`src/rtl/charlieplex_pwm_scheduler.sv`:
```
// Charlieplexer scan scheduler: double-buffered brightness framebuffer, per-pixel dead-time then PWM on-phase.
// Define CHARLIEPLEX_GAMMA_EN for a squared (b*b/P) brightness curve; the default build is linear.
module charlieplex_pwm_scheduler #(
    parameter int PIXELCOUNT = 12,
    parameter int BRIGHTBITS = 4,
    parameter int DEADCYCLES = 2,
    localparam int INDEXBITS = $clog2(PIXELCOUNT)
) (
    input  logic                  clk,
    input  logic                  rst,
    input  logic                  enable,
    input  logic                  wr_valid,
    output logic                  wr_ready,
    input  logic [INDEXBITS-1:0]  wr_addr,
    input  logic [BRIGHTBITS-1:0] wr_data,
    input  logic                  swap_req,
    output logic                  swap_done,
    output logic                  frame_start,
    output logic [INDEXBITS-1:0]  led_index,
    output logic                  led_enable
);

    // state  | meaning
    // S_IDLE | scan stopped, LEDs dark; pending swap executes here
    // S_DEAD | all pins tristated before the pixel's on-phase
    // S_ON   | PWM on-phase for pixel pix

    localparam int P       = (1 << BRIGHTBITS) - 1;
    localparam int DEADW   = $clog2(DEADCYCLES + 1);
    localparam int CNTBITS = (BRIGHTBITS > DEADW) ? BRIGHTBITS : DEADW;

    localparam logic [CNTBITS-1:0]   DEAD_LAST = CNTBITS'(DEADCYCLES - 1);
    localparam logic [CNTBITS-1:0]   ON_LAST   = CNTBITS'(P - 1);
    localparam logic [INDEXBITS-1:0] PIX_LAST  = INDEXBITS'(PIXELCOUNT - 1);

    typedef enum logic [1:0] {S_IDLE, S_DEAD, S_ON} state_t;

    state_t                state, state_n;
    logic [INDEXBITS-1:0]  pix, pix_n;
    logic [CNTBITS-1:0]    cnt, cnt_n;
    logic                  bank;
    logic                  swap_pending;
    logic                  load_on;
    logic                  flip_now;
    logic [BRIGHTBITS-1:0] ontime_q;
    logic [BRIGHTBITS-1:0] front_val;
    logic [BRIGHTBITS-1:0] fb [2][PIXELCOUNT];

`ifdef CHARLIEPLEX_GAMMA_EN
    function automatic logic [BRIGHTBITS-1:0] ontime(input logic [BRIGHTBITS-1:0] b);
        logic [2*BRIGHTBITS-1:0] sq;
        sq = {{BRIGHTBITS{1'b0}}, b} * {{BRIGHTBITS{1'b0}}, b};
        return BRIGHTBITS'(sq / (2*BRIGHTBITS)'(P));
    endfunction
`else
    function automatic logic [BRIGHTBITS-1:0] ontime(input logic [BRIGHTBITS-1:0] b);
        return b;
    endfunction
`endif

    assign front_val = fb[bank][pix];

    // The flip lands on the frame-boundary edge, or immediately while idle.
    assign flip_now = swap_pending &&
                      ((state == S_IDLE) ||
                       (state == S_ON && pix == PIX_LAST && cnt == ON_LAST));

    always_comb begin
        state_n = state;
        pix_n   = pix;
        cnt_n   = cnt;
        load_on = 1'b0;
        case (state)
            S_IDLE: begin
                if (enable) begin
                    state_n = S_DEAD;
                    pix_n   = '0;
                    cnt_n   = '0;
                end
            end
            S_DEAD: begin
                if (!enable) begin
                    state_n = S_IDLE;
                    pix_n   = '0;
                    cnt_n   = '0;
                end else if (cnt == DEAD_LAST) begin
                    state_n = S_ON;
                    cnt_n   = '0;
                    load_on = 1'b1;
                end else begin
                    cnt_n = cnt + CNTBITS'(1);
                end
            end
            S_ON: begin
                if (!enable) begin
                    state_n = S_IDLE;
                    pix_n   = '0;
                    cnt_n   = '0;
                end else if (cnt == ON_LAST) begin
                    state_n = S_DEAD;
                    cnt_n   = '0;
                    pix_n   = (pix == PIX_LAST) ? '0 : pix + INDEXBITS'(1);
                end else begin
                    cnt_n = cnt + CNTBITS'(1);
                end
            end
            default: begin
                state_n = S_IDLE;
                pix_n   = '0;
                cnt_n   = '0;
            end
        endcase
    end

    always_ff @(posedge clk) begin
        if (rst) begin
            state        <= S_IDLE;
            pix          <= '0;
            cnt          <= '0;
            bank         <= 1'b0;
            swap_pending <= 1'b0;
            ontime_q     <= '0;
            for (int b = 0; b < 2; b++) begin
                for (int i = 0; i < PIXELCOUNT; i++) begin
                    fb[b][i] <= '0;
                end
            end
        end else begin
            state <= state_n;
            pix   <= pix_n;
            cnt   <= cnt_n;
            if (load_on) begin
                ontime_q <= ontime(front_val);
            end
            if (flip_now) begin
                bank <= ~bank;
            end
            // A request coinciding with the flip survives for the next frame.
            swap_pending <= swap_req | (swap_pending & ~flip_now);
            if (wr_valid && wr_ready && (32'(wr_addr) < PIXELCOUNT)) begin
                fb[~bank][wr_addr] <= wr_data;
            end
        end
    end

    assign led_index   = pix;
    assign led_enable  = (state == S_ON) && (cnt < CNTBITS'(ontime_q));
    assign frame_start = (state == S_DEAD) && (pix == '0) && (cnt == '0);
    assign swap_done   = flip_now;
    assign wr_ready    = ~flip_now;

endmodule

```
`config.mk`:
```
export PLATFORM = asap7
export DESIGN_NAME = charlieplex_pwm_scheduler
export DESIGN_NICKNAME = d
export VERILOG_FILES = /design/src/rtl/charlieplex_pwm_scheduler.sv
export SDC_FILE = /design/constraint.sdc
export NUM_CORES = 1
export LEC_CHECK = 0
export BUFFER_PORTS_ARGS = -buffer_cell BUFx4_ASAP7_75t_R
export CELL_PAD_IN_SITES_DETAIL_PLACEMENT = 0
export CELL_PAD_IN_SITES_GLOBAL_PLACEMENT = 1
export CORE_AREA = 1 1 17.5 13.6
export CORNER = TC
export CTS_CLUSTER_SIZE = 12
export DETAILED_ROUTE_END_ITERATION = 7
export DIE_AREA = 0 0 18.5 14.6
export PLACE_DENSITY = 0.81
export SLEW_MARGIN = 20
export SYNTH_ARGS = -nofsm -noshare
export SYNTH_HDL_FRONTEND = slang
export SYNTH_SLANG_ARGS = --single-unit
export TNS_END_PERCENT = 100
```
`constraint.sdc`:
```
# times in ps, capacitances in fF
create_clock -name clk -period 300 [get_ports clk]
set_input_delay 30 -clock clk [delete_from_list [all_inputs] [get_ports clk]]
set_output_delay 30 -clock clk [all_outputs]
set_load 3 [all_outputs]
```
==> metrics.md, run 1 <==
| Metric | Value |
|---|---|
| Tmin final | 340 ps |
| Worst reg2reg path endpoint | fb[0][15]$_SDFFCE_PN0P_ |
| Hold/Removal Path Class | in -> reg |
| Initial DRC count | around 180 |
| Synth Instances | 703 |
| Setup-failing EPs final | 81 |
| Setup Crit Path Kind | reg -> out |
| Max Cap Viol | 0 |
| Failing checks | negative setup slack |
| LEAKAGE | 110 nW |
| Rel. slew slack | 0.397 |
| Seq/Total Area, Yosys | 0.367 |
| I/O pins | 21 |
| Clock latency on the worst-skew pair | around 85 ps |
| Fin. max-slew vios | 0 |
| Crit. End Element | primary output |
| Via Count | 7,006 |
| Diodes inserted | 0 |
| CTS tree | built |
| Cells after DPL | slightly above 800 |
| Peak supply drop | 6.04 mV |
| Vias per cell | just under 8 |
| Non-Filler Instances | between 800 and 900 |
| Req. time, crit path | ~270 ps |
| Clock power frac | 0.466 |
| CTS Buffer Depth | 2 |
| Gpl congestion | slightly above 0.6 |
| CP Capture Point | led_enable |
| Synthesized Nets | 716 |
| CTS Sinks | 113 |
| Gr usage total | 0.0971 |
| Sequential Power Share | 0.407 |
| Final Hold Fails | 0 |
| Yosys warnings | 1 |
| Worst-Margin Slew | around 190 ps |
| Yosys reg bits | roughly 110 |
| Fin crit share | 1.13 |
| CTS buffer count | 17 |
| R2R Path Start | led_index[2]$_SDFFE_PP0P_ |
| Layout cell share with drive strength beyond 1 | 0.376 |
| Drt drc | 0 |
| FMAX | around 3000 MHz |
| Commonest non-fill, non-tap cells in the layout | 112 x DFFHQNx1, 69 x NOR2x1, 66 x OA211x2 |
| Grt total ovfl | 0 |
| Root Buffer | BUFx4 |
| R2r worst-path depth | 9 |
| Internal Pwr Total | ~0.88 mW |
| DIE HEIGHT | between 10 and 15 µm |
| Reg clk slew, reported paths | 14 ps |
| Commonest non-fill, non-tap cell in the layout | DFFHQNx1 |
| Fin Hold WS | around 8 ps |
| Crit. Startpoint | cnt[0]$_SDFFE_PP0P_ |
| Mapped Area | roughly 90 µm² |
| Net switching power | between 0.2 and 0.3 mW |
| Mean routed wirelength per cell | around 2.6 µm |
| # fillers | around 1,000 |
| Distinct cells, synth | 37 |
| First-pass GRT wire length | between 3000 and 4000 µm |
| Pre-CTS setup slack | ~12 ps |
| H-tree depth | 4 |
| Outcome | finished with violations |
| DRT Pass-1 Iters | 4 |
| Area growth syn-to-layout | 17.7% |
| Register-to-register setup slack | -19 ps |
| Total Power | 1.17 mW |
| Crit start category | flop |
| Core area | ~200 µm² |
| Vias in the first global route | between 5,000 and 6,000 |
| Comb power frac | 0.127 |
| RSZ-0062 raised after global routing | true |
| Setup Skew | between 5 and 6 ps |
| Largest net degree at the start of global routing | just under 80 |
| Final ANT Viol Nets | 0 |
| Port Buffers | 20 |
| Final setup margin | -39.5 ps |
| Die Area | roughly 270 µm² |
| Nets@finish | 790 |
| Switching share of power | 0.251 |
| Syn Area/Cell | 0.128 µm² |
| Routed WL | 2270 µm |
| Initial core utilization | 0.439 |
| Die width | around 19 µm |
| Rows | 46 |
| Post-detail-place hpwl | 1520 µm |
| CP arrival | about 310 ps |
| PwrDens | roughly 11,000 nW/µm² |
| Crit Path Max Fanout | 2 |
==> worst max-delay path, stage by stage, from the launching register on <==
cell	delay (ps)
DFFHQNx1	53
BUFx3	24
OA211x2	34
OR2x2	23
OA222x2	29
AO21x1	24
AND3x1	19
BUFx6f	19
==> power by group through the flow <==
stage          logic [mW]  clock network, mW  registers, mW
3_5_place_dp        0.134                  0          0.489
5_1_grt             0.154              0.562          0.476
6_report            0.149              0.545          0.476
4_1_cts             0.140              0.547          0.476
2_1_floorplan       0.108                  0          0.488
3_3_place_gp        0.133                  0          0.489
==> cells by family (layout without fill, tap and decap cells) <==
| logic type | Yosys count | count (layout) | share of synthesized area |
|---|---|---|---|
| AO/OA/AOI/OAI | 207 | 210 | 0.272 |
| AND/OR/NAND/NOR | 258 | 258 | 0.264 |
| flip-flops | 113 | 113 | 0.367 |
| buffers and inverters | 120 | 204 | 0.0888 |
| XOR/XNOR | 5 | 5 | 0.00892 |
==> final cells by class <==
class	count	area, µm²	area share
multi-input cells	473	50.4	0.476
flip-flops and latches	113	33.0	0.312
repair buffers	105	11.3	0.107
clock buffers	27	5.03	0.0476
inverters	67	3.00	0.0284
well taps	92	2.68	0.0254
clock inverters	5	0.423	0.00400
==> timing repair <==
action	4_1_cts	5_1_grt
setup buffers	12	10
hold buffers	7	0
gates resized for setup	17	27
pin swaps	11	13
hold endpoints to repair	7	0
cloned	0	8
endpoints found under the setup margin	4	98
==> stage by stage <==
| step | instance area [µm²] | utilization | setup TNS [ps] |
|---|---|---|---|
| after floorplan | 89.9 | - | 0 |
| after global placement | 94.9 | 0.464 | 0 |
| after detailed placement | 94.9 | 0.464 | 0 |
| after CTS | 102 | 0.501 | -91.6 |
| after global routing | 106 | 0.517 | -1771 |
| final | 106 | 0.517 | -1152 |
==> cell usage after synthesis, drive strengths merged <==
library cell    n  share of area
AO211           1         0.0026
NOR2           69          0.067
NAND3           4         0.0086
OR2             3         0.0029
OA21           15          0.017
XNOR2           3         0.0054
OR4            11          0.012
OA222           1         0.0019
OAI22          47          0.076
NAND2          63          0.064
DFFHQN        113           0.37
AOI22           3         0.0049
OA211          64          0.083
OR3             5         0.0049
AND4           19          0.022
AND5            1         0.0013
AO221           1         0.0016
OAI21           2         0.0026
BUF            53          0.055
AND3           47          0.046
XOR2            2         0.0036
AOI211          5         0.0097
INV            67          0.033
AO31            1         0.0026
AO21           63          0.063
AND2           35          0.034
AO33            1         0.0016
AO22            3         0.0044
OR5             1         0.0013
==> worst min path at each step <==
stage	end	from	slack, ps	depth (start not counted)
after floorplan	state[0]$_SDFFE_PP0P_	enable	32	1
after global placement	fb[1][37]$_DFFE_PP_	fb[1][37]$_DFFE_PP_	53	1
after detailed placement	fb[1][9]$_DFFE_PP_	fb[1][9]$_DFFE_PP_	52	1
after CTS	swap_pending$_SDFF_PP0_	swap_req	7	4
after global routing	swap_pending$_SDFF_PP0_	swap_req	5	4
final	swap_pending$_SDFF_PP0_	swap_req	8	4
==> routing by layer <==
layer / vias to the layer above / wire length (µm) / global-route usage
M7: - / 0 / 0
M6: 0 / 0 / 0
M5: 0 / 32 / 0.0181
M4: 44 / 278 / 0.0268
M3: 553 / 1030 / 0.180
M2: 3794 / 933 / 0.247
M1: 2615 / - / -
==> state kept, by name, indices dropped and copies added, names as in the netlist, named ones only <==
name / count
fb: 96
cnt: 4
led_index: 4
ontime_q: 4
state: 2
bank: 1
swap_pending: 1
(Power assumes the default switching activity.)
==> inputs of run 2 (changes only) <==
--- a/config.mk
+++ b/config.mk
@@ -14,6 +14,7 @@
 export DETAILED_ROUTE_END_ITERATION = 7
 export DIE_AREA = 0 0 18.5 14.6
 export PLACE_DENSITY = 0.81
+export SKIP_CTS_REPAIR_TIMING = 1
 export SLEW_MARGIN = 20
 export SYNTH_ARGS = -nofsm -noshare
 export SYNTH_HDL_FRONTEND = slang
==> metrics.md, run 2 (synthesis gave the netlist of run 1 again) <==
| Metric | Value |
|---|---|
| Reg clk slew, reported paths | 14 ps (about the same) |
| CP arrival | 314 ps (+5 ps) |
| Root Buffer | BUFx4 |
| M4 WL | 237 µm (-15%) |
| Initial core utilization | 0.439 (unchanged) |
| Gr usage total | 0.0956 (-0.00149) |
| Wl on M2 | 916 µm (-1.8%) |
| Vias in the first global route | 5,876 (-1.9%) |
| Mean routed wirelength per cell | 2.50 µm (-3.2%) |
| Clock latency on the worst-skew pair | 85 ps (about the same) |
| R2R Path Start | state[0]$_SDFFE_PP0P_ |
| Grt total ovfl | 0 (unchanged) |
| CP Capture Point | led_enable |
| Utilization after layout | 0.503 (-0.0138) |
| Tmin final | 344 ps (+4.69 ps) |
| Slowest CP cell | DFFHQNx1 |
| FMAX | 2910 MHz (-1.4%) |
| Rows | 46 (unchanged) |
| Min-delay src | swap_req |
| Peak supply drop | 5.89 mV (-2.5%) |
| Hold/Removal Path Class | in -> reg |
| CTS Sinks | 113 (unchanged) |
| Vias per cell | 7.83 (-1.4%) |
| Worst reg2reg path endpoint | fb[1][21]$_DFFE_PP_ |
| Gpl congestion | 0.613 (unchanged) |
| Post-detail-place hpwl | 1520 µm (unchanged) |
| Die width | 18.5 µm (unchanged) |
| Max Cap Viol | 0 (unchanged) |
| Layout cell share with drive strength beyond 1 | 0.360 (-0.0163) |
| Crit Path Max Fanout | 7 (+5) |
| CP cell instances | BUFx6f -> XOR2x2 -> OR2x2 -> OA222x2 -> AO21x1 -> AND3x1 -> BUFx6f |
| Largest Register | fb |
| Rel. slew slack | 0.438 (+0.0411) |
| H-tree depth | 4 (unchanged) |
| Final Hold Fails | 0 (unchanged) |
| RSZ-0062 raised after global routing | true |
| Fin Hold WS | 8.17 ps (-0.0731 ps) |
| PwrDens | 11,300 nW/µm² (+2.0%) |
| DIE HEIGHT | 14.6 µm (unchanged) |
| R2r worst-path depth | 7 (-2) |
| Crit. End Element | primary output |
| Register-to-register setup slack | 2 ps (+21 ps) |
| CTS tree | built |
| Final ANT Viol Nets | 0 (unchanged) |
| Largest net degree at the start of global routing | 78 (unchanged) |
| Commonest non-fill, non-tap cell in the layout | DFFHQNx1 |
| Area growth syn-to-layout | 14.6% |
| Nets@finish | 773 (-2.2%) |
| Fin. max-slew vios | 0 (unchanged) |
| Number of flip-flops under the largest register name | 96 (unchanged) |
| Setup Skew | 5.88 ps (+0.171 ps) |
| Via Count | 6,774 (-3.3%) |
| Cell mode on critical path | BUFx6f |
| Outcome | finished with violations |
| Drt drc | 0 (unchanged) |
| Setup-failing EPs final | 4 (-95%) |
| DRT Pass-1 Iters | 4 (unchanged) |
| Failing checks | negative setup slack |
| Fin crit share | 1.15 (+0.0156) |
| CP max stage delay | 57 ps (+4 ps) |
| CTS Buffer Depth | 2 (unchanged) |
| Crit. Startpoint | cnt[2]$_SDFFE_PP0P_ |
| Core area | 205 µm² (unchanged) |
| Routed wl M3 | 980 µm (-4.9%) |
| Diodes inserted | 0 (unchanged) |
| CTS buffer count | 17 (unchanged) |
| Worst-Margin Slew | 180 ps (-13.2 ps) |
| Port Buffers | 20 (unchanged) |
| Initial DRC count | 178 (unchanged) |
| Crit start category | flop |
| Die Area | 270 µm² (unchanged) |
| Req. time, crit path | 270 ps (about the same) |
| I/O pins | 21 (unchanged) |
| First-pass GRT wire length | 3210 µm (-1.5%) |
| LEAKAGE | 105 nW (-5.1%) |
| Setup Crit Path Kind | reg -> out |
| Final setup margin | -44.2 ps (-4.69 ps) |
| Commonest non-fill, non-tap cells in the layout | 112 x DFFHQNx1, 69 x NOR2x1, 65 x OA211x2 |
| Routed WL | 2160 µm (-5.1%) |
==> run 2: final cells by class <==
class / instances / area, µm²
Clock inverter: 5 / 0.423
Inverter: 67 / 3.00
Clock buffer: 27 / 5.03
Tap cell: 92 / 2.68
Sequential cell: 113 / 33.0
Timing Repair Buffer: 90 / 9.11
Multi-Input combinational cell: 471 / 49.7
Fill cell: 1009 / 102
==> run 2: critical path: cells and delay by family, from the launching register on <==
kind            cells  cell delay, ps
simple gates        2              45
flops               1              57
buf+inv             2              45
compound gates      2              49
xor+xnor            1              32
==> run 2: routing by layer <==
metal | vias to the layer above | track usage | part of all wire
M2 | 3676 | 0.245 | 0.42
M1 | 2576 | - | -
M6 | 0 | 0 | 0
M3 | 486 | 0.176 | 0.45
M4 | 36 | 0.0261 | 0.11
M5 | 0 | 0.0181 | 0.012
M7 | - | 0 | 0
==> run 2: worst min path at each step <==
| stage | end | cells after the start | slack [ps] |
|---|---|---|---|
| 2_1_floorplan | state[0]$_SDFFE_PP0P_ | 1 | 32 |
| 3_3_place_gp | fb[1][37]$_DFFE_PP_ | 1 | 53 |
| 3_5_place_dp | fb[1][9]$_DFFE_PP_ | 1 | 52 |
| 4_1_cts | state[0]$_SDFFE_PP0P_ | 2 | -27 |
| 5_1_grt | swap_pending$_SDFF_PP0_ | 4 | 5 |
| 6_report | swap_pending$_SDFF_PP0_ | 4 | 8 |
==> run 2: through the flow <==
step	instances	power [mW]	worst slack, ps	TNS (ps)	cell area (µm²)
floorplan	703	0.595	1.28	0	89.9
CTS	846	1.16	-54.4	-152	100
finish	865	1.16	-44.2	-102	103
global route	865	1.19	-55.3	-278	103
global placement	814	0.621	12.9	0	94.9
detailed placement	814	0.622	11.6	0	94.9
==> run 2: where the power goes <==
group          total [mW]  internal [mW]  switching [mW]
combinational       0.143         0.0595          0.0831
clock               0.544          0.348           0.196
sequential          0.476          0.466          0.0102
==> inputs of run 3 (changes only) <==
--- a/config.mk
+++ b/config.mk
@@ -13,7 +13,7 @@
 export CTS_CLUSTER_SIZE = 12
 export DETAILED_ROUTE_END_ITERATION = 7
 export DIE_AREA = 0 0 18.5 14.6
-export PLACE_DENSITY = 0.81
+export PLACE_DENSITY_LB_ADDON = 0.08
 export SKIP_CTS_REPAIR_TIMING = 1
 export SLEW_MARGIN = 20
 export SYNTH_ARGS = -nofsm -noshare
==> metrics.md, run 3 (synthesis gave the netlist of run 1 again) <==
| Metric | Value |
|---|---|
| Outcome | finished with violations |
| Failing checks | negative setup slack |
| Layout cell share with drive strength beyond 1 | 0.367 (+0.00703) |
| Initial core utilization | 0.439 (unchanged) |
| Fin crit share | 1.16 (+0.00843) |
| Reg clk slew, reported paths | 14 ps (about the same) |
| Largest Register | fb |
| Die Area | 270 µm² (unchanged) |
| Via Count | 6,812 (+0.56%) |
| Setup Skew | 5.43 ps (-0.457 ps) |
| DIE HEIGHT | 14.6 µm (unchanged) |
| Final setup margin | -46.8 ps (-2.53 ps) |
| Routed WL | 2300 µm (+6.3%) |
| CP cell instances | BUFx3 -> OA211x2 -> OR2x2 -> OA222x2 -> AO21x1 -> AND3x1 -> BUFx6f |
| Area growth syn-to-layout | 17.1% |
| Hold/Removal Path Class | in -> reg |
| Crit. End Element | primary output |
| Root Buffer | BUFx4 |
| Largest net degree at the start of global routing | 78 (unchanged) |
| Peak supply drop | 5.85 mV (-0.69%) |
| PwrDens | 11,600 nW/µm² (+2.6%) |
| Crit start category | flop |
| LEAKAGE | 110 nW (+5.5%) |
| Final ANT Viol Nets | 0 (unchanged) |
| Grt total ovfl | 0 (unchanged) |
| Rows | 46 (unchanged) |
| Routed wl M3 | 1040 µm (+6.4%) |
| Commonest non-fill, non-tap cells in the layout | 112 x DFFHQNx1, 69 x NOR2x1, 65 x OA211x2 |
| Drt drc | 0 (unchanged) |
| I/O pins | 21 (unchanged) |
| Setup-failing EPs final | 49 (+45) |
| Pre-CTS setup slack | 4.13 ps (-7.44 ps) |
| Mean routed wirelength per cell | 2.63 µm (+5.4%) |
| Slowest CP cell | DFFHQNx1 |
| Dpl cell area | 95.3 µm² (+0.49%) |
| Vias per cell | 7.81 (-0.25%) |
| Core area | 205 µm² (unchanged) |
| Tmin final | 347 ps (+2.53 ps) |
| H-tree depth | 4 (unchanged) |
| Utilization after layout | 0.514 (+0.0113) |
| Setup Crit Path Kind | reg -> out |
| Die width | 18.5 µm (unchanged) |
| Final Cell Area | 105 µm² (+2.2%) |
| Fin. max-slew vios | 0 (unchanged) |
| CP max stage delay | 56 ps (-2 ps) |
| Number of flip-flops under the largest register name | 96 (unchanged) |
| Max Cap Viol | 0 (unchanged) |
| CTS tree | built |
| Post-detail-place hpwl | 1550 µm (+1.9%) |
| Clock latency on the worst-skew pair | 84 ps (about the same) |
| Gr usage total | 0.0997 (+0.00412) |
| Area occupied by multi-input gates | 49.8 µm² (+0.15%) |
| Req. time, crit path | 270 ps (about the same) |
| Rel. slew slack | 0.374 (-0.0647) |
| Gpl congestion | 0.594 (-3.1%) |
| # fillers | 1,096 (+8.6%) |
| Seq. cell area | 33.0 µm² (unchanged) |
| Port Buffers | 20 (unchanged) |
| Wl on M2 | 1010 µm (+11%) |
| FMAX | 2880 MHz (-0.73%) |
| RSZ-0062 raised after global routing | true |
| Fin Hold WS | 8.22 ps (+0.0578 ps) |
| Initial DRC count | 165 (-7.3%) |
| DRT Pass-1 Iters | 4 (unchanged) |
| Nets@finish | 780 (+0.91%) |
| M4 WL | 203 µm (-14%) |
| Setup TNS Final | -397 ps (-294 ps) |
| CTS buffer count | 17 (unchanged) |
| Diodes inserted | 0 (unchanged) |
| First-pass GRT wire length | 3290 µm (+2.5%) |
| Commonest non-fill, non-tap cell in the layout | DFFHQNx1 |
| Crit Path Max Fanout | 7 (unchanged) |
| Vias in the first global route | 5,925 (+0.83%) |
| Worst-Margin Slew | 200 ps (+20.7 ps) |
| Final Hold Fails | 0 (unchanged) |
| CTS Sinks | 113 (unchanged) |
| CTS Buffer Depth | 2 (unchanged) |
| CP arrival | 317 ps (+3 ps) |
-- run 3: cell types whose count changed in the layout (fill, tap and decap cells not counted), moves of 2 or more --
cell,before,now
BUFx6f,19,29
BUFx3,48,42
BUFx4f,1,4
BUFx12f,0,2
BUFx2,11,9
BUFx24,1,3
-- run 3: worst max-delay path: cells and delay by family, from the launching register on --
| family | cells | cell delay, ps |
|---|---|---|
| buffers and inverters | 2 | 49 |
| AND/OR/NAND/NOR | 2 | 43 |
| flip-flops | 1 | 56 |
| AO/OA/AOI/OAI | 3 | 84 |
-- run 3: metrics by stage --
stage          power [mW]  cells
6_report             1.22    872
3_3_place_gp        0.625    816
5_1_grt              1.24    872
3_5_place_dp        0.625    816
4_1_cts              1.21    848
2_1_floorplan       0.595    703
-- run 3: final cells by class --
| type | instances | area share |
|---|---|---|
| multi-input cells | 471 | 0.473 |
| flip-flops and latches | 113 | 0.313 |
| repair buffers | 97 | 0.102 |
| clock buffers | 28 | 0.0542 |
| inverters | 67 | 0.0285 |
| well taps | 92 | 0.0255 |
| clock inverters | 4 | 0.00305 |
-- run 3: worst paths after layout --
check / start / to / slack, ps / cells after the start
max: cnt[1]$_SDFFE_PP0P_ / led_enable / -47 / 7
min: swap_req / swap_pending$_SDFF_PP0_ / 8 / 4
max reg2reg: cnt[1]$_SDFFE_PP0P_ / fb[0][17]$_SDFFCE_PN0P_ / -15 / 8
min reg2reg: fb[1][26]$_DFFE_PP_ / fb[1][26]$_DFFE_PP_ / 52 / 1
-- run 3: routing by layer --
metal,vias up,global-route usage,share of wire
M1,2588,-,-
M2,3830,0.251,0.44
M3,360,0.183,0.45
M4,34,0.0293,0.088
M5,0,0.0216,0.014
M6,0,0,0
M7,-,0,0
-- run 3: power by group --
| part | switching [mW] | total, mW | internal [mW] |
|---|---|---|---|
| logic | 0.0844 | 0.146 | 0.0619 |
| clock network | 0.201 | 0.597 | 0.396 |
| registers | 0.0101 | 0.476 | 0.466 |
| total | 0.295 | 1.22 | 0.924 |
